The PDK used here is ASAP7 with modified .lib files: the timing, capacitance and power values were changed, while the .lef, .gds and wire RC files are unchanged. All results below are for the modified .lib, and differ from what the original PDK gives.

### src/rtl/seq_detector_param.sv
// Serial bit-pattern detector with a runtime-programmable pattern, length and overlap mode.
// Optional match counter is compiled in when SEQDET_COUNT_EN is defined.
module seq_detector_param #(
    parameter int PAT_W = 8,
    parameter int CNT_W = 8,
    localparam int LEN_W = $clog2(PAT_W + 1)
) (
    input  logic             clk,
    input  logic             reset,
    input  logic             cfg_load,
    input  logic [PAT_W-1:0] cfg_pat,
    input  logic [LEN_W-1:0] cfg_len,
    input  logic             cfg_overlap,
    input  logic             in_valid,
    input  logic             data_in,
    input  logic             cnt_clr,
    output logic             match,
    output logic [CNT_W-1:0] match_count,
    output logic [1:0]       state
);

    typedef enum logic [1:0] {
        ST_IDLE = 2'b00,
        ST_FILL = 2'b01,
        ST_HUNT = 2'b10
    } state_t;

    state_t           state_q;
    state_t           state_d;
    logic [PAT_W-1:0] pat_reg;
    logic [LEN_W-1:0] len_reg;
    logic             overlap_reg;
    logic [PAT_W-1:0] history;
    logic [LEN_W-1:0] fill;
    logic             match_q;

    logic [LEN_W-1:0] len_clamped;
    logic             accept;
    logic [PAT_W-1:0] history_next;
    logic [LEN_W-1:0] fill_next;
    logic             filled;
    logic [PAT_W-1:0] pat_mask;
    logic             hit;

    // Zero length degenerates to a single bit; oversize lengths use the whole register.
    always_comb begin
        len_clamped = cfg_len;
        if (cfg_len == '0) begin
            len_clamped = LEN_W'(1);
        end else if (cfg_len > LEN_W'(PAT_W)) begin
            len_clamped = LEN_W'(PAT_W);
        end
    end

    // A load in the same cycle takes priority, so the concurrent bit is dropped.
    assign accept       = in_valid && !cfg_load && (state_q != ST_IDLE);
    assign history_next = {history[PAT_W-2:0], data_in};
    assign fill_next    = (fill >= len_reg) ? len_reg : fill + LEN_W'(1);
    assign filled       = (fill_next >= len_reg);

    always_comb begin
        pat_mask = '0;
        for (int i = 0; i < PAT_W; i++) begin
            pat_mask[i] = (i < int'(len_reg));
        end
    end

    assign hit = accept && filled && (((history_next ^ pat_reg) & pat_mask) == '0);

    always_ff @(posedge clk) begin
        if (reset) begin
            pat_reg     <= '0;
            len_reg     <= LEN_W'(1);
            overlap_reg <= 1'b0;
            history     <= '0;
            fill        <= '0;
        end else if (cfg_load) begin
            pat_reg     <= cfg_pat;
            len_reg     <= len_clamped;
            overlap_reg <= cfg_overlap;
            history     <= '0;
            fill        <= '0;
        end else if (accept) begin
            history <= history_next;
            // Non-overlapping mode discards the bits consumed by the match.
            fill    <= (hit && !overlap_reg) ? '0 : fill_next;
        end
    end

    always_ff @(posedge clk) begin
        if (reset) begin
            state_q <= ST_IDLE;
            match_q <= 1'b0;
        end else begin
            state_q <= state_d;
            match_q <= hit;
        end
    end

    always_comb begin
        state_d = state_q;
        if (cfg_load) begin
            state_d = ST_FILL;
        end else if (accept) begin
            if (hit && !overlap_reg) begin
                state_d = ST_FILL;
            end else if (filled) begin
                state_d = ST_HUNT;
            end else begin
                state_d = ST_FILL;
            end
        end
    end

    assign match = match_q;
    assign state = state_q;

`ifdef SEQDET_COUNT_EN
    logic [CNT_W-1:0] count_q;

    // A clear coinciding with a hit still records that hit.
    always_ff @(posedge clk) begin
        if (reset) begin
            count_q <= '0;
        end else if (cnt_clr) begin
            count_q <= hit ? CNT_W'(1) : '0;
        end else if (hit && (count_q != '1)) begin
            count_q <= count_q + CNT_W'(1);
        end
    end

    assign match_count = count_q;
`else
    logic unused_cnt_clr;

    assign unused_cnt_clr = cnt_clr;
    assign match_count    = '0;
`endif

endmodule
### config.mk
export PLATFORM = asap7
export DESIGN_NAME = seq_detector_param
export DESIGN_NICKNAME = d
export VERILOG_FILES = /design/src/rtl/seq_detector_param.sv
export SDC_FILE = /design/constraint.sdc
export NUM_CORES = 1
export LEC_CHECK = 0
export ABC_CLOCK_PERIOD_IN_PS = 690
export BUFFER_PORTS_ARGS = -buffer_cell BUFx2_ASAP7_75t_R
export CAP_MARGIN = 40
export CORE_ASPECT_RATIO = 0.8
export CORE_UTILIZATION = 60
export CORNER = TC
export CTS_CLUSTER_SIZE = 8
export DETAILED_ROUTE_END_ITERATION = 16
export MAX_ROUTING_LAYER = M5
export PLACE_DENSITY = 0.82
export SETUP_SLACK_MARGIN = 5.0
export SYNTH_ARGS = -nofsm -noshare
export SYNTH_HDL_FRONTEND = slang
export SYNTH_SLANG_ARGS = --single-unit
export TC_NLDM_LIB_FILES = /design/modified/asap7sc7p5t_AO_RVT_TT_nldm_211120.lib /design/modified/asap7sc7p5t_INVBUF_RVT_TT_nldm_220122.lib /design/modified/asap7sc7p5t_OA_RVT_TT_nldm_211120.lib /design/modified/asap7sc7p5t_SIMPLE_RVT_TT_nldm_211120.lib /design/modified/asap7sc7p5t_SEQ_RVT_TT_nldm_220123.lib
### constraint.sdc
# times in ps, capacitances in fF
create_clock -name clk -period 690 [get_ports clk]
set_input_delay 138 -clock clk [delete_from_list [all_inputs] [get_ports clk]]
set_output_delay 138 -clock clk [all_outputs]
set_load 1 [all_outputs]
### asap7_excerpts/config.mk
# Excerpt of asap7/config.mk
# The design's config.mk overrides what is set with ?=.
export DONT_USE_CELLS          = *x1p*_ASAP7* *xp*_ASAP7*
export DONT_USE_CELLS          += SDF* ICG*
export IO_PLACER_H             ?= M4
export IO_PLACER_V             ?= M5
export PLACE_DENSITY ?= 0.60
export MIN_ROUTING_LAYER       ?= M2
export MIN_CLK_ROUTING_LAYER   ?= M4
export MAX_ROUTING_LAYER       ?= M7
### asap7_excerpts/tech.lef
# Excerpt of asap7/lef/asap7_tech_1x_201209.lef
LAYER M2
  TYPE ROUTING ;
  DIRECTION HORIZONTAL ;
  WIDTH 0.018 ;
  PITCH 0.045 0.036 ;
END M2
LAYER M3
  TYPE ROUTING ;
  DIRECTION VERTICAL ;
  PITCH 0.036 ;
  WIDTH 0.018 ;
END M3
LAYER M4
  TYPE ROUTING ;
  DIRECTION HORIZONTAL ;
  PITCH 0.048 ;
  WIDTH 0.024 ;
END M4
LAYER M5
  TYPE ROUTING ;
  DIRECTION VERTICAL ;
  PITCH 0.048 ;
  WIDTH 0.024 ;
END M5
LAYER M6
  TYPE ROUTING ;
  DIRECTION HORIZONTAL ;
  PITCH 0.064 ;
  WIDTH 0.032 ;
END M6
LAYER M7
  TYPE ROUTING ;
  DIRECTION VERTICAL ;
  PITCH 0.064 ;
  WIDTH 0.032 ;
  TYPE ROUTING ;
  DIRECTION VERTICAL ;
END M7
# Excerpt of asap7/lef/asap7sc7p5t_28_R_1x_220121a.lef
SITE asap7sc7p5t
  CLASS CORE ;
  SIZE 0.054 BY 0.270 ;
END asap7sc7p5t
### asap7_excerpts/setRC.tcl
# Excerpt of asap7/setRC.tcl
# Resistance in kohm and capacitance in fF, per um of wire. Final timing uses extracted values instead.
set_layer_rc -layer M2 -resistance 4.62311E-02 -capacitance 1.84542E-01
set_layer_rc -layer M3 -resistance 3.63251E-02 -capacitance 1.53955E-01
set_layer_rc -layer M4 -resistance 2.03083E-02 -capacitance 1.89434E-01
set_layer_rc -layer M5 -resistance 1.93005E-02 -capacitance 1.71593E-01
set_layer_rc -layer M6 -resistance 1.18619E-02 -capacitance 1.76146E-01
set_layer_rc -layer M7 -resistance 1.25311E-02 -capacitance 1.47030E-01
set_wire_rc -signal -resistance 3.23151E-02 -capacitance 1.73323E-01
set_wire_rc -clock -resistance 5.13971E-02 -capacitance 1.44549E-01
### asap7_excerpts/modified/cells.lib
/* modified .lib (not the original values) */
/* Excerpt of the modified library that the flow read. It holds, for a selection of cell families,
   the type with the most instances after synthesis (run 1). It also covers part of the worst setup
   path after synthesis (run 1). Some of that path's arcs have their delay table, with only the
   index points near the path's slews and loads. Of an arc's conditions, only those that set its
   delay on the path are kept. Further tables are examples, with their first few index points only.
   All files have the units and conditions of the first. Other cells, attributes and tables are
   omitted. */
/* /design/modified/asap7sc7p5t_AO_RVT_TT_nldm_211120.lib (modified) */
library (asap7sc7p5t_AO_RVT_TT_nldm_211120) {
  delay_model : table_lookup;
  capacitive_load_unit (1,ff);
  leakage_power_unit : "1pW";
  time_unit : "1ps";
  voltage_unit : "1V";
  input_threshold_pct_fall : 50;
  input_threshold_pct_rise : 50;
  nom_voltage : 0.7;
  output_threshold_pct_fall : 50;
  output_threshold_pct_rise : 50;
  slew_lower_threshold_pct_fall : 10;
  slew_lower_threshold_pct_rise : 10;
  slew_upper_threshold_pct_fall : 90;
  slew_upper_threshold_pct_rise : 90;
  lu_table_template (delay_template_7x7_x1) {
    variable_1 : input_net_transition;
    variable_2 : total_output_net_capacitance;
  }
  cell (AO21x1_ASAP7_75t_R) {
    area : 0.08748;
    leakage_power () {
      value : 78.8665;
    }
    pin (Y) {
      direction : output;
      function : "(A1 * A2) + (B)";
    }
    pin (A1) {
      direction : input;
      capacitance : 0.467061;
    }
    pin (A2) {
      direction : input;
      capacitance : 0.478817;
    }
    pin (B) {
      direction : input;
      capacitance : 0.479419;
    }
  }
  cell (AO32x1_ASAP7_75t_R) {
    area : 0.11664;
    pin (Y) {
      direction : output;
      function : "(A1 * A2 * A3) + (B1 * B2)";
      timing () {
        related_pin : "B1";
        timing_sense : positive_unate;
        timing_type : combinational;
        when : "(A1 * A2 * !A3 * B2)";
        cell_fall (delay_template_7x7_x1) {
          index_1 ("10, 20");
          index_2 ("0.72, 1.44, 2.88");
          values ( \
            "34.2739, 38.3668, 44.8889", \
            "37.6571, 41.6446, 48.2834" \
          );
        }
      }
    }
    pin (A1) {
      direction : input;
      capacitance : 0.422015;
    }
    pin (A2) {
      direction : input;
      capacitance : 0.350172;
    }
    pin (A3) {
      direction : input;
      capacitance : 0.390875;
    }
    pin (B1) {
      direction : input;
      capacitance : 0.372163;
    }
    pin (B2) {
      direction : input;
      capacitance : 0.336952;
    }
  }
}
/* /design/modified/asap7sc7p5t_INVBUF_RVT_TT_nldm_220122.lib (modified) */
library (asap7sc7p5t_INVBUF_RVT_TT_nldm_211120) {
  lu_table_template (delay_template_7x7_x1) {
    variable_1 : input_net_transition;
    variable_2 : total_output_net_capacitance;
  }
  cell (BUFx2_ASAP7_75t_R) {
    area : 0.0729;
    leakage_power () {
      value : 159.618;
    }
    pin (Y) {
      direction : output;
      function : "A";
      timing () {
        related_pin : "A";
        timing_sense : positive_unate;
        timing_type : combinational;
        cell_fall (delay_template_7x7_x1) {
          index_1 ("5, 10, 20");
          index_2 ("1.44, 2.88, 5.76");
          values ( \
            "19.2078, 22.3784, 27.8517", \
            "20.9605, 24.1537, 29.6276", \
            "24.7877, 27.8919, 33.2961" \
          );
        }
      }
    }
    pin (A) {
      direction : input;
      capacitance : 0.411395;
    }
  }
  cell (INVx1_ASAP7_75t_R) {
    area : 0.04374;
    leakage_power () {
      value : 30.1837;
    }
    pin (Y) {
      direction : output;
      function : "!A";
      timing () {
        related_pin : "A";
        timing_sense : negative_unate;
        timing_type : combinational;
        cell_rise (delay_template_7x7_x1) {
          index_1 ("5, 10");
          index_2 ("0.72, 1.44, 2.88");
          values ( \
            "7.87415, 11.219, 17.7561", \
            "9.91727, 13.2421, 19.7367" \
          );
        }
      }
    }
    pin (A) {
      direction : input;
      capacitance : 0.644725;
    }
  }
}
/* /design/modified/asap7sc7p5t_OA_RVT_TT_nldm_211120.lib (modified) */
library (asap7sc7p5t_OA_RVT_TT_nldm_211120) {
  lu_table_template (delay_template_7x7_x1) {
    variable_1 : input_net_transition;
    variable_2 : total_output_net_capacitance;
  }
  power_lut_template (power_template_7x7_x1) {
    variable_1 : input_transition_time;
    variable_2 : total_output_net_capacitance;
  }
  cell (OA211x2_ASAP7_75t_R) {
    area : 0.11664;
    leakage_power () {
      value : 190.135;
    }
    pin (Y) {
      direction : output;
      function : "(A1 * B * C) + (A2 * B * C)";
      timing () {
        related_pin : "A2";
        timing_sense : positive_unate;
        timing_type : combinational;
        cell_rise (delay_template_7x7_x1) {
          index_1 ("10, 20");
          index_2 ("1.44, 2.88");
          values ( \
            "25.0575, 28.9057", \
            "27.8913, 31.7683" \
          );
        }
      }
      internal_power () {
        related_pin : "C";
        when : "(!A1 * A2 * B)";
        rise_power (power_template_7x7_x1) {
          index_1 ("5, 10");
          index_2 ("1.44, 2.88");
          values ( \
            "0.178802, 0.184675", \
            "0.176929, 0.182935" \
          );
        }
      }
    }
    pin (A1) {
      direction : input;
      capacitance : 0.497854;
    }
    pin (A2) {
      direction : input;
      capacitance : 0.527246;
    }
    pin (B) {
      direction : input;
      capacitance : 0.401688;
    }
    pin (C) {
      direction : input;
      capacitance : 0.412543;
    }
  }
}
/* /design/modified/asap7sc7p5t_SIMPLE_RVT_TT_nldm_211120.lib (modified) */
library (asap7sc7p5t_SIMPLE_RVT_TT_nldm_211120) {
  lu_table_template (delay_template_7x7_x1) {
    variable_1 : input_net_transition;
    variable_2 : total_output_net_capacitance;
  }
  power_lut_template (power_template_7x7_x1) {
    variable_1 : input_transition_time;
    variable_2 : total_output_net_capacitance;
  }
  cell (AND2x2_ASAP7_75t_R) {
    area : 0.08748;
    leakage_power () {
      value : 148.288;
    }
    pin (Y) {
      direction : output;
      function : "(A * B)";
    }
    pin (A) {
      direction : input;
      capacitance : 0.410827;
    }
    pin (B) {
      direction : input;
      capacitance : 0.447374;
    }
  }
  cell (AND4x1_ASAP7_75t_R) {
    area : 0.10206;
    pin (Y) {
      direction : output;
      function : "(A * B * C * D)";
      timing () {
        related_pin : "D";
        timing_sense : positive_unate;
        timing_type : combinational;
        cell_rise (delay_template_7x7_x1) {
          index_1 ("10, 20");
          index_2 ("0.72, 1.44");
          values ( \
            "33.8516, 38.4692", \
            "35.5815, 40.1915" \
          );
        }
      }
    }
    pin (A) {
      direction : input;
      capacitance : 0.505427;
    }
    pin (B) {
      direction : input;
      capacitance : 0.469643;
    }
    pin (C) {
      direction : input;
      capacitance : 0.466908;
    }
    pin (D) {
      direction : input;
      capacitance : 0.482612;
    }
  }
  cell (NAND2x1_ASAP7_75t_R) {
    area : 0.08748;
    leakage_power () {
      value : 78.4625;
    }
    pin (Y) {
      direction : output;
      function : "(!A) + (!B)";
      internal_power () {
        related_pin : "B";
        rise_power (power_template_7x7_x1) {
          index_1 ("5, 10");
          index_2 ("0.72, 1.44, 2.88");
          values ( \
            "0.31411, 0.326605, 0.336725", \
            "0.301753, 0.311542, 0.322866" \
          );
        }
      }
    }
    pin (A) {
      direction : input;
      capacitance : 0.683226;
    }
    pin (B) {
      direction : input;
      capacitance : 0.683328;
    }
  }
  cell (NAND2x2_ASAP7_75t_R) {
    area : 0.1458;
    pin (Y) {
      direction : output;
      function : "(!A) + (!B)";
      timing () {
        related_pin : "B";
        timing_sense : negative_unate;
        timing_type : combinational;
        cell_fall (delay_template_7x7_x1) {
          index_1 ("10, 20, 40");
          index_2 ("1.44, 2.88, 5.76");
          values ( \
            "8.61136, 10.888, 15.2694", \
            "10.7814, 13.8056, 18.5964", \
            "13.5635, 17.749, 24.2715" \
          );
        }
      }
    }
    pin (A) {
      direction : input;
      capacitance : 1.32621;
    }
    pin (B) {
      direction : input;
      capacitance : 1.40727;
    }
  }
  cell (NOR2x1_ASAP7_75t_R) {
    area : 0.08748;
    leakage_power () {
      value : 71.3946;
    }
    pin (Y) {
      direction : output;
      function : "(!A * !B)";
      timing () {
        related_pin : "A";
        timing_sense : negative_unate;
        timing_type : combinational;
        cell_rise (delay_template_7x7_x1) {
          index_1 ("5, 10");
          index_2 ("0.72, 1.44");
          values ( \
            "9.8759, 12.8614", \
            "11.4759, 14.4849" \
          );
        }
      }
    }
    pin (A) {
      direction : input;
      capacitance : 0.75102;
    }
    pin (B) {
      direction : input;
      capacitance : 0.762885;
    }
  }
  cell (OR3x1_ASAP7_75t_R) {
    area : 0.08748;
    leakage_power () {
      value : 109.653;
    }
    pin (Y) {
      direction : output;
      function : "(A) + (B) + (C)";
      timing () {
        related_pin : "A";
        timing_sense : positive_unate;
        timing_type : combinational;
        cell_rise (delay_template_7x7_x1) {
          index_1 ("5, 10");
          index_2 ("0.72, 1.44");
          values ( \
            "14.236, 17.5105", \
            "16.029, 19.2973" \
          );
        }
      }
    }
    pin (A) {
      direction : input;
      capacitance : 0.449547;
    }
    pin (B) {
      direction : input;
      capacitance : 0.420327;
    }
    pin (C) {
      direction : input;
      capacitance : 0.420544;
    }
  }
  cell (TIELOx1_ASAP7_75t_R) {
    area : 0.04374;
    leakage_power () {
      value : 1.29136;
    }
    pin (L) {
      direction : output;
      function : "0";
    }
  }
  cell (XNOR2x2_ASAP7_75t_R) {
    area : 0.16038;
    leakage_power () {
      value : 253.095;
    }
    pin (Y) {
      direction : output;
      function : "(A * B) + (!A * !B)";
    }
    pin (A) {
      direction : input;
      capacitance : 0.729491;
    }
    pin (B) {
      direction : input;
      capacitance : 0.705261;
    }
  }
  cell (XOR2x2_ASAP7_75t_R) {
    area : 0.16038;
    pin (Y) {
      direction : output;
      function : "(A * !B) + (!A * B)";
      timing () {
        related_pin : "A";
        timing_sense : negative_unate;
        timing_type : combinational;
        when : "B";
        cell_rise (delay_template_7x7_x1) {
          index_1 ("5, 10");
          index_2 ("1.44, 2.88, 5.76");
          values ( \
            "38.9213, 43.5335, 51.4203", \
            "40.8957, 45.4996, 53.3906" \
          );
        }
      }
    }
    pin (A) {
      direction : input;
      capacitance : 0.690628;
    }
    pin (B) {
      direction : input;
      capacitance : 0.729023;
    }
  }
}
/* /design/modified/asap7sc7p5t_SEQ_RVT_TT_nldm_220123.lib (modified) */
library (asap7sc7p5t_SEQ_RVT_TT_nldm_220123) {
  lu_table_template (delay_template_7x7) {
    variable_1 : input_net_transition;
    variable_2 : total_output_net_capacitance;
  }
  power_lut_template (passive_power_template_7x1) {
    variable_1 : input_transition_time;
  }
  cell (DFFHQNx1_ASAP7_75t_R) {
    area : 0.2916;
    leakage_power () {
      value : 195.276;
    }
    pin (QN) {
      direction : output;
      function : "IQN";
      timing () {
        related_pin : "CLK";
        timing_sense : non_unate;
        timing_type : rising_edge;
        cell_rise (delay_template_7x7) {
          index_1 ("5, 10, 20");
          index_2 ("0.72, 1.44");
          values ( \
            "57.6693, 63.663", \
            "59.7919, 65.7923", \
            "63.7996, 69.8018" \
          );
        }
      }
    }
    pin (CLK) {
      direction : input;
      capacitance : 0.403526;
      internal_power () {
        when : "(!D * !QN)";
        fall_power (passive_power_template_7x1) {
          index_1 ("5, 10, 20");
          values ( \
            "0.579575, 0.576109, 0.570151" \
          );
        }
      }
    }
    pin (D) {
      direction : input;
      capacitance : 0.474999;
    }
    ff (IQN,IQNN) {
      clocked_on : "CLK";
      next_state : "!D";
    }
  }
}
Results with the modified .lib:
# Cells and area after synthesis (run 1), for the excerpt's cell types
# synth_cells_by_type
lib_cell,count,total_area_um2
DFFHQNx1,27,7.873
OA211x2,26,3.033
NAND2x1,20,1.750
BUFx2,20,1.458
INVx1,20,0.875
XNOR2x2,8,1.283
AO21x1,6,0.525
AND2x2,5,0.437
AO32x1,4,0.467
XOR2x2,3,0.481
OR3x1,3,0.262
NOR2x1,2,0.175
NAND2x2,1,0.146
AND4x1,1,0.102
TIELOx1,1,0.044
other types (15),29,3.587
total,176,22.497

# Worst setup path after synthesis (run 1), arc by arc
# OpenSTA, ideal clock, no wires.
# synth_path_start
path_type,input-to-reg
port_arrival_ps,138.0
# synth_path_arcs
lib_cell,pins,edges,input_transition_ps,load_fF,cell_delay_ps,t_out_ps
XOR2x2,A->Y,fall->rise,0.0,0.53,34.0,172.0
OA211x2,A2->Y,rise->rise,11.0,0.91,23.9,195.9
AND4x1,D->Y,rise->rise,11.3,1.41,38.5,234.4
NAND2x2,B->Y,rise->fall,23.1,2.58,13.8,248.2
AO32x1,B1->Y,fall->fall,15.8,0.41,34.5,282.7
BUFx2,A->Y,fall->fall,11.5,0.47,19.4,302.1
# synth_path_end
arrival_ps,302.1
required_ps,683.5
setup_slack_ps,381.5

Results with the modified .lib:
==> results of run 1 <==
==> cells in the mapped netlist (3+ instances only) <==
cell type | number | area, sq um
XOR2x2_ASAP7_75t_R | 3 | 0.481
OA211x2_ASAP7_75t_R | 26 | 3.03
XNOR2x2_ASAP7_75t_R | 8 | 1.28
AO32x1_ASAP7_75t_R | 4 | 0.467
INVx1_ASAP7_75t_R | 20 | 0.875
AO21x1_ASAP7_75t_R | 6 | 0.525
OA21x2_ASAP7_75t_R | 5 | 0.510
BUFx2_ASAP7_75t_R | 20 | 1.46
AND3x1_ASAP7_75t_R | 4 | 0.350
OR3x1_ASAP7_75t_R | 3 | 0.262
AND2x2_ASAP7_75t_R | 5 | 0.437
AO22x1_ASAP7_75t_R | 4 | 0.525
DFFHQNx1_ASAP7_75t_R | 27 | 7.87
NAND2x1_ASAP7_75t_R | 20 | 1.75
==> cell usage in the layout, fill, tap and decap left out, types with 4 or more instances in the layout <==
cell and instances:
DFFHQNx1_ASAP7_75t_R 27, OA21x2_ASAP7_75t_R 5, AND3x1_ASAP7_75t_R 4, NAND2x1_ASAP7_75t_R 20
BUFx2_ASAP7_75t_R 23, AO21x1_ASAP7_75t_R 6, TIELOx1_ASAP7_75t_R 8, OA211x2_ASAP7_75t_R 26
INVx1_ASAP7_75t_R 20, XNOR2x2_ASAP7_75t_R 8, AO22x1_ASAP7_75t_R 4, AND2x2_ASAP7_75t_R 5
AO32x1_ASAP7_75t_R 4
==> layout make-up <==
class,count,area share
tap,38,0.0465
clock buffer,3,0.00917
clock inverter,1,0.00245
tie,8,0.0147
timing repair buffer,20,0.0612
multi-input combinational,105,0.499
sequential,27,0.330
inverter,20,0.0367
==> worst max-delay path: cells and delay by family <==
| kind | cells | cell delay (ps) |
|---|---|---|
| and+or+nand+nor | 2 | 43 |
| buffers and inverters | 2 | 90 |
| AOI/OAI and AO/OA | 2 | 111 |
==> logic make-up after synthesis <==
logic type	after synthesis	share of synthesized area
flip-flops	27	0.350
other	1	0.00194
AND/OR/NAND/NOR	39	0.156
buffers and inverters	43	0.119
XOR/XNOR	13	0.0940
AO/OA/AOI/OAI	53	0.279
==> how the worst min path moves through the flow <==
stage	slack, ps	depth (start not counted)	end	start
finish	88	2	state[0]$_SDFFE_PP0P_	state[0]$_SDFFE_PP0P_
global route	91	2	state[0]$_SDFFE_PP0P_	state[0]$_SDFFE_PP0P_
detailed placement	90	2	state[0]$_SDFFE_PP0P_	state[0]$_SDFFE_PP0P_
CTS	88	2	state[0]$_SDFFE_PP0P_	state[0]$_SDFFE_PP0P_
floorplan	84	2	len_reg[3]$_SDFFE_PP0P_	len_reg[3]$_SDFFE_PP0P_
global placement	89	2	state[0]$_SDFFE_PP0P_	state[0]$_SDFFE_PP0P_
==> layer usage <==
| layer | up-vias | global-route usage | wire length [um] |
|---|---|---|---|
| M3 | 74 | 0.117 | 153 |
| M5 | 0 | 0.0161 | 8 |
| M7 | - | - | 0 |
| M1 | 598 | - | - |
| M6 | 0 | - | 0 |
| M4 | 11 | 0.0239 | 24 |
| M2 | 774 | 0.176 | 167 |
==> per-stage QoR <==
| step | hold WS [ps] | power (mW) | util | instance area (sq um) |
|---|---|---|---|---|
| finish | 88.1 | 0.0906 | 0.683 | 23.8 |
| global route | 90.6 | 0.0930 | 0.683 | 23.8 |
| CTS | 88.3 | 0.0908 | 0.683 | 23.8 |
| detailed placement | 89.6 | 0.0752 | 0.675 | 23.6 |
| global placement | 88.8 | 0.0747 | 0.675 | 23.6 |
| floorplan | 84.1 | 0.0733 | - | 22.8 |
==> report_power, final <==
group	internal [mW]	total [mW]	switching (mW)
Sequential	0.0492	0.0516	0.00243
Clock	0.00534	0.0174	0.0121
Combinational	0.0133	0.0215	0.00823
Total	0.0678	0.0906	0.0227
==> parameters.txt, run 1 <==
Parameter                              Value

Status
  Status ... finished, final reports clean

Worst setup path
  Highest cell delay on the worst timing path ... 76 ps
  Crit path launch ... cfg_load
  Reg2reg path depth ... 6
  CP Data Required Time ... 724 ps
  Crit path cell chain ... BUFx2 > INVx1 > OA211x2 > AND4x1 > NAND2x2 > AO32x1
  Worst setup path endpoint ... fill[2]$_SDFFE_PP0P_
  Path type of the worst setup path ... in2reg
  CP max FO ... 29
  Max stage delay cell, worst path ... OA211x2_ASAP7_75t_R
  Worst Path Arrival ... 385 ps
  Endpoint of the lowest-slack register-to-register path ... state[1]$_SDFFE_PP0P_
  Crit start category ... input pin
  Kind of capture point of the worst setup path ... register
  R2R Setup Slk ... 350 ps
  Startpoint of the worst-slack reg-to-reg timing path ... len_reg[3]$_SDFFE_PP0P_

Synth
  Share of flip-flops with an asynchronous set or reset after synthesis ... 0
  Register bit count reported by yosys ... 27
  Share of synthesized area occupied by flip-flops and latches ... 0.350
  Average cell area after synthesis ... 0.128 sq um
  Synthesized instance count ... 176
  Cell variety after synth ... 30
  Prevailing post-synth register cell ... DFFHQNx1_ASAP7_75t_R
  Synth Warn # ... 1
  Total standard cell area after synthesis ... 22.5 sq um

Placed design
  Minimum setup slack after placement ... 278 ps
  Dpl cells ... 218
  Global placement routability congestion ... 0.565
  Port bufs ... 20
  Detailed-placement wirelength estimate ... 276 um

STA
  Final setup margin ... 339 ps
  Setup repair after global routing missed its margin ... false
  Final worst path period share ... 0.509
  Normalized max-slew margin ... 0.350
  Setup-failing EPs final ... 0
  Slew @ Worst Pin ... 208 ps
  Worst clock skew on the final layout ... 4.24 ps
  Time the final worst path needs with I/O delays and setup ... 351 ps
  Final Hold Fails ... 0
  Sum of negative setup slack ... 0 ps
  Fin. max-slew vios ... 0
  Highest attainable clock frequency ... 2.85 GHz

Global routing
  Global route total overflow ... 0
  Number of global-route vias before repair ... 1370
  Maximum number of pins on one net before global-route repair ... 30
  GRT Util Overall ... 0.0888
  Wire length of the first global-routing pass ... 592 um

Final layout
  Area of combinational cells with multiple inputs ... 11.9 sq um
  Fill cells ... 174
  Register Area ... 7.87 sq um
  Antenna diode count ... 0
  Count of non-filler cells in the finished layout ... 222
  Number of flip-flops in the largest register ... 8
  Synth-to-Final Area Change ... 5.96%
  Final-stage net count ... 204
  Share of final-layout standard cells stronger than drive strength 1 ... 0.418

Detailed routing
  Drt first pass iters ... 4
  Residual DRC ... 0
  Routed vias ... 1457
  Detailed-route vias per instance ... 6.56
  Remaining antenna violation count ... 0
  Final wirelength ... 353 um
  Routed wirelength normalized by instance count ... 1.59 um
  Initial drt markers ... 27

Floorplan
  Initial core utilization ... 0.645
  Width of the die ... 8.85 um
  Total die area ... 66.1 sq um
  Boundary pin count ... 30
  Core area ... 34.9 sq um
  Die boundary height ... 7.48 um
  Num rows ... 19

Clocking
  Number of CTS-inserted buffers ... 3
  Maximum clock insertion buffer count ... 2
  Total of hold buffers inserted after clock tree synthesis ... 0
  Clock latency on the worst-skew pair ... 50 ps
  Post-CTS Repair Setup Buffers ... 0
  Cell at the root of the clock tree ... BUFx2_ASAP7_75t_R
  CTS tree ... built
  Clock slew seen by the registers of the worst setup and hold paths ... 41 ps
  Sink count of the clock tree ... 27
  H-tree depth ... 1
  Post-cts sizing count ... 0

Min path
  Type of the worst min-delay path ... reg2reg

Power and ir drop
  Maximum VDD drop ... 1.14 mV
  Cell Pwr Density ... 3800 nW/um^2
  Leakage dissipation ... 18.4 nW

Flow run
  Max-cap viol count ... 0
Power figures use the tool's default switching activity.
==> run 2, diff against run 1 <==
- ABC_CLOCK_PERIOD_IN_PS: 690 -> 300
- CORE_UTILIZATION: 60 -> 51
- PLACE_DENSITY: 0.82 -> 0.75
- clock period: 690 -> 300 ps (I/O delays scaled with it)
Results with the modified .lib:
==> parameters.txt, run 2 (synthesis results as in run 1) <==
Parameter                              Value

Global routing
  Maximum number of pins on one net before global-route repair ... 24 (-20%)
  Wire length of the first global-routing pass ... 624 um (+5.4%)
  M3 track demand over resource ... 0.124 (+0.00635)
  Global route total overflow ... 0 (unchanged)
  Global Route M4 Usage ... 0.0215 (-0.00232)
  GRT Util Overall ... 0.0852 (-0.00364)
  Most used routing layer ... M2
  Number of global-route vias before repair ... 1423 (+3.9%)
  M2 Use GR ... 0.158 (-0.0181)

Power and ir drop
  Maximum VDD drop ... 3.29 mV (+190%)
  Post-route total power ... 0.213 mW (+130%)
  Leakage dissipation ... 20.5 nW (+11%)
  Cell Pwr Density ... 8510 nW/um^2 (+120%)

Final layout
  Share of final-layout standard cells stronger than drive strength 1 ... 0.451 (+0.0328)
  Antenna diode count ... 0 (unchanged)
  Fill cells ... 228 (+31%)
  Final-stage net count ... 215 (+5.4%)
  Area of all placed cells without fillers ... 25.0 sq um (+4.8%)
  Most frequent cells in the layout ... 27 x DFFHQNx1_ASAP7_75t_R, 26 x OA211x2_ASAP7_75t_R, 23 x BUFx2_ASAP7_75t_R, 20 x INVx1_ASAP7_75t_R, 20 x NAND2x1_ASAP7_75t_R
  Number of flip-flops in the largest register ... 8 (unchanged)
  Most frequent standard cell in the layout excluding fill and tap cells ... DFFHQNx1_ASAP7_75t_R
  Synth-to-Final Area Change ... 11.0%

Min path
  Beginning of the worst hold path ... reset
  Type of the worst min-delay path ... in2reg

STA
  Final Hold Fails ... 0 (unchanged)
  Time the final worst path needs with I/O delays and setup ... 294 ps
  Fin. max-slew vios ... 0 (unchanged)
  Final worst path period share ... 0.981
  Slew @ Worst Pin ... 66.8 ps (-141 ps)
  Setup-failing EPs final ... 0 (unchanged)
  Setup repair after global routing missed its margin ... true
  Worst clock skew on the final layout ... 4.95 ps (+0.710 ps)
  Final setup margin ... 5.80 ps (-333 ps)
  Highest attainable clock frequency ... 3.40 GHz
  Normalized max-slew margin ... 0.791 (+0.441)

Detailed routing
  Routed vias ... 1477 (+1.4%)
  M2 routed wirelength after detailed routing ... 168 um (+0.60%)
  Final wirelength ... 361 um (+2.3%)
  Routed wirelength normalized by instance count ... 1.52 um (-4.2%)
  WL M3 ... 163 um (+6.5%)
  Drt first pass iters ... 3 (-1)
  Initial drt markers ... 21 (-22%)
  Detailed-route vias per instance ... 6.23 (-5.0%)
  Remaining antenna violation count ... 0 (unchanged)
  Residual DRC ... 0 (unchanged)
  M4 Routed Length ... 20 um (-17%)

Clocking
  Clock slew seen by the registers of the worst setup and hold paths ... 43 ps (about the same)
  H-tree depth ... 1 (unchanged)
  CTS tree ... built
  Cell at the root of the clock tree ... BUFx2_ASAP7_75t_R
  Sink count of the clock tree ... 27 (unchanged)
  Clock latency on the worst-skew pair ... 50 ps (about the same)
  Maximum clock insertion buffer count ... 2 (unchanged)
  Total of hold buffers inserted after clock tree synthesis ... 0 (unchanged)
  Number of CTS-inserted buffers ... 3 (unchanged)

Worst setup path
  Crit start category ... register
  CP Data Required Time ... 335 ps (-389 ps)
  Kind of capture point of the worst setup path ... register
  Path type of the worst setup path ... reg2reg
  Startpoint of the worst-slack reg-to-reg timing path ... fill[0]$_SDFFE_PP0P_
  Worst Path Arrival ... 329 ps (-56 ps)
  CP max FO ... 6 (-79%)
  Crit path launch ... fill[0]$_SDFFE_PP0P_

Floorplan
  Width of the die ... 9.43 um (+6.5%)
  Core area ... 41.9 sq um (+20%)
  Boundary pin count ... 30 (unchanged)
  Die boundary height ... 7.94 um (+6.2%)
  Initial core utilization ... 0.536 (-0.108)
  Num rows ... 21 (+2)
  Total die area ... 74.8 sq um (+13%)

Status
  Status ... finished, final reports clean

Placed design
  Placement Cell Area ... 24.6 sq um (+4.2%)
  Global placement routability congestion ... 0.547 (-3.2%)
  Port bufs ... 20 (unchanged)
  Minimum setup slack after placement ... 7.87 ps (-270 ps)
  Detailed-placement wirelength estimate ... 294 um (+6.4%)

Flow run
  Max-cap viol count ... 0 (unchanged)
run 2: cell types whose count changed in the layout (fill, tap and decap cells not counted):
cell / change
BUFx3_ASAP7_75t_R: +10
BUFx6f_ASAP7_75t_R: +1
run 2: what timing repair did:
| item | in CTS | in global routing |
|---|---|---|
| endpoints found under the setup margin | 2 | 4 |
| pin swaps | 1 | 2 |
| gates resized for setup | 2 | 0 |
| setup buffers | 1 | 0 |
run 2: metal layers:
| metal | share of wire | vias to the layer above |
|---|---|---|
| M1 | - | 621 |
| M2 | 0.47 | 784 |
| M3 | 0.45 | 62 |
| M4 | 0.055 | 10 |
| M5 | 0.022 | 0 |
| M6 | 0 | 0 |
| M7 | 0 | - |
run 2: worst max-delay path, cell delays in order (launching register included):
cell	delay (ps)
DFFHQNx1_ASAP7_75t_R	88
OR3x1_ASAP7_75t_R	41
OR3x1_ASAP7_75t_R	31
OA211x2_ASAP7_75t_R	33
AO21x2_ASAP7_75t_R	35
NAND2x2_ASAP7_75t_R	19
AO32x1_ASAP7_75t_R	30
run 2: path summary, 6_finish.rpt:
check | end | slack, ps | cells past startpoint
setup / recovery | fill[2]$_SDFFE_PP0P_ | 6 | 6
hold / removal | len_reg[3]$_SDFFE_PP0P_ | 20 | 2
setup reg to reg | fill[2]$_SDFFE_PP0P_ | 6 | 6
hold reg to reg | state[1]$_SDFFE_PP0P_ | 88 | 2
run 2: layout make-up:
cell class              instances  area (sq um)  share of cell area
tie cells                       8         0.350              0.0140
well taps                      42          1.22              0.0490
clock buffers                   3         0.219             0.00876
repair buffers                 31          2.48              0.0992
clock inverters                 1        0.0583             0.00234
multi-input cells             105          11.9               0.476
flip-flops and latches         27          7.87               0.315
inverters                      20         0.875              0.0350
run 2: through the flow:
step / instances / setup TNS, ps / hold WS (ps) / utilization
2_1_floorplan: 183 / 0 / 54.2 / -
3_3_place_gp: 232 / 0 / 82.3 / 0.585
3_5_place_dp: 232 / 0 / 83.8 / 0.585
4_1_cts: 237 / 0 / 19.3 / 0.595
5_1_grt: 237 / -6.49 / 18.0 / 0.595
6_report: 237 / 0 / 20.2 / 0.595
run 2: report_power, final:
| part | internal [mW] | leakage, nW | switching, mW |
|---|---|---|---|
| registers | 0.113 | 5.13 | 0.00404 |
| logic | 0.0342 | 15.1 | 0.0214 |
| clock network | 0.0123 | 0.270 | 0.0275 |
==> run 3, diff against run 2 <==
- CORE_UTILIZATION: 51 -> 42
- PLACE_DENSITY: 0.75 -> 0.63
Results with the modified .lib:
==> parameters.txt, run 3 (synthesis results as in run 1) <==
Parameter                              Value

STA
  Setup-failing EPs final ... 0 (unchanged)
  Slew @ Worst Pin ... 74.9 ps (+8.01 ps)
  Normalized max-slew margin ... 0.766 (-0.0250)
  Fin. max-slew vios ... 0 (unchanged)
  Final setup margin ... 5.80 ps (unchanged)
  Highest attainable clock frequency ... 3.40 GHz (unchanged)
  Final Hold Fails ... 0 (unchanged)
  Worst clock skew on the final layout ... 4.79 ps (-0.162 ps)
  Time the final worst path needs with I/O delays and setup ... 294 ps (unchanged)
  Sum of negative setup slack ... 0 ps (unchanged)
  Final worst path period share ... 0.981 (unchanged)
  Hold Slack ... 19.4 ps (-0.858 ps)
  Setup repair after global routing missed its margin ... true

Placed design
  Detailed-placement wirelength estimate ... 299 um (+1.9%)
  Port bufs ... 20 (unchanged)
  Placement Cell Area ... 24.7 sq um (+0.48%)
  Dpl cells ... 236 (+1.7%)
  Minimum setup slack after placement ... 9.52 ps (+1.66 ps)
  Global placement routability congestion ... 0.563 (+3.0%)

Final layout
  Fill cells ... 275 (+21%)
  Synth-to-Final Area Change ... 10.9%
  Share of final-layout standard cells stronger than drive strength 1 ... 0.448 (-0.00283)
  Register Area ... 7.87 sq um (unchanged)
  Area of all placed cells without fillers ... 24.9 sq um (-0.12%)
  Number of flip-flops in the largest register ... 8 (unchanged)
  Antenna diode count ... 0 (unchanged)
  Area of combinational cells with multiple inputs ... 11.9 sq um (unchanged)
  Final-stage net count ... 214 (-0.47%)
  Most frequent standard cell in the layout excluding fill and tap cells ... DFFHQNx1_ASAP7_75t_R
  Final core utilization ... 0.493 (-0.103)
  Count of non-filler cells in the finished layout ... 240 (+1.3%)
  Most frequent cells in the layout ... 27 x DFFHQNx1_ASAP7_75t_R, 26 x OA211x2_ASAP7_75t_R, 23 x BUFx2_ASAP7_75t_R, 20 x INVx1_ASAP7_75t_R, 20 x NAND2x1_ASAP7_75t_R

Worst setup path
  Worst Path Arrival ... 330 ps (about the same)
  Max stage delay cell, worst path ... DFFHQNx1_ASAP7_75t_R
  CP max FO ... 6 (unchanged)
  Crit path cell chain ... XNOR2x1 > OA211x2 > AO22x2 > BUFx3 > NAND2x1 > OA211x2 > AO32x1
  Worst path most repeated cell ... OA211x2_ASAP7_75t_R
  Crit start category ... register
  Path type of the worst setup path ... reg2reg
  Highest cell delay on the worst timing path ... 87 ps (about the same)
  CP Data Required Time ... 336 ps (about the same)
  Kind of capture point of the worst setup path ... register

Clocking
  H-tree depth ... 1 (unchanged)
  CTS tree ... built
  Clock latency on the worst-skew pair ... 51 ps (about the same)
  Post-cts sizing count ... 0 (-2)
  Sink count of the clock tree ... 27 (unchanged)
  Cell at the root of the clock tree ... BUFx2_ASAP7_75t_R
  Maximum clock insertion buffer count ... 2 (unchanged)
  Clock slew seen by the registers of the worst setup and hold paths ... 44 ps (about the same)
  Total of hold buffers inserted after clock tree synthesis ... 0 (unchanged)
  Number of CTS-inserted buffers ... 3 (unchanged)
  Post-CTS Repair Setup Buffers ... 0 (-1)

Flow run
  Max-cap viol count ... 0 (unchanged)

Detailed routing
  Initial drt markers ... 47 (+120%)
  Drt first pass iters ... 2 (-1)
  Final wirelength ... 383 um (+6.1%)
  Routed wirelength normalized by instance count ... 1.60 um (+4.8%)
  Remaining antenna violation count ... 0 (unchanged)
  Routed vias ... 1487 (+0.68%)
  Residual DRC ... 0 (unchanged)
  Detailed-route vias per instance ... 6.20 (-0.58%)

Global routing
  Wire length of the first global-routing pass ... 628 um (+0.64%)
  Number of global-route vias before repair ... 1428 (+0.35%)
  Global route total overflow ... 0 (unchanged)
  GRT Util Overall ... 0.0755 (-0.00960)
  Maximum number of pins on one net before global-route repair ... 24 (unchanged)

Status
  Status ... finished, final reports clean

Floorplan
  Width of the die ... 10.2 um (+8.0%)
  Initial core utilization ... 0.444 (-0.0920)
  Die boundary height ... 8.55 um (+7.6%)
  Core area ... 50.6 sq um (+21%)
  Total die area ... 87.0 sq um (+16%)
  Boundary pin count ... 30 (unchanged)
  Num rows ... 23 (+9.5%)

Power and ir drop
  Leakage dissipation ... 20.1 nW (-1.8%)
  Post-route total power ... 0.213 mW (+0.18%)
  Cell Pwr Density ... 8530 nW/um^2 (+0.30%)
  Maximum VDD drop ... 3.15 mV (-4.1%)

Min path
  Type of the worst min-delay path ... in2reg
[run 3: changes by cell type in the layout (fill, tap and decap cells not counted)]
cell                before  now
BUFx6f_ASAP7_75t_R       1    0
[run 3: worst paths after layout]
| check | cells after the start | to | slack (ps) | startpoint |
|---|---|---|---|---|
| worst min-delay path | 2 | state[0]$_SDFFE_PP0P_ | 19 | reset |
| worst max-delay path | 7 | fill[1]$_SDFFE_PP0P_ | 6 | fill[3]$_SDFFE_PP0P_ |
| worst max register to register | 7 | fill[1]$_SDFFE_PP0P_ | 6 | fill[3]$_SDFFE_PP0P_ |
| worst min register to register | 2 | pat_reg[4]$_SDFFE_PP0P_ | 89 | pat_reg[4]$_SDFFE_PP0P_ |
[run 3: worst max-delay path: cells and delay by family (launching register included)]
family,cells,cell delay [ps]
simple gates,1,11
xor+xnor,1,34
compound gates,4,121
flops,1,87
buf+inv,1,24
[run 3: layout make-up]
type / instances / share of cell area
clock inverter: 1 / 0.00234
sequential: 27 / 0.316
clock buffer: 3 / 0.00877
inverter: 20 / 0.0351
timing repair buffer: 30 / 0.0935
multi-input combinational: 105 / 0.477
tie: 8 / 0.0140
tap: 46 / 0.0538
[run 3: where the power goes]
| group | leakage [nW] | internal (mW) | total [mW] | switching, mW |
|---|---|---|---|---|
| combinational | 14.7 | 0.0332 | 0.0543 | 0.0210 |
| sequential | 5.13 | 0.113 | 0.117 | 0.00412 |
| clock | 0.270 | 0.0123 | 0.0414 | 0.0290 |
| total | 20.1 | 0.159 | 0.213 | 0.0542 |
[run 3: layer usage]
metal	vias up	track usage	wire (um)
M1	618	-	-
M2	791	0.141	176
M3	68	0.105	164
M4	10	0.0201	31
M5	0	0.0170	11
M6	0	-	0
M7	-	-	0
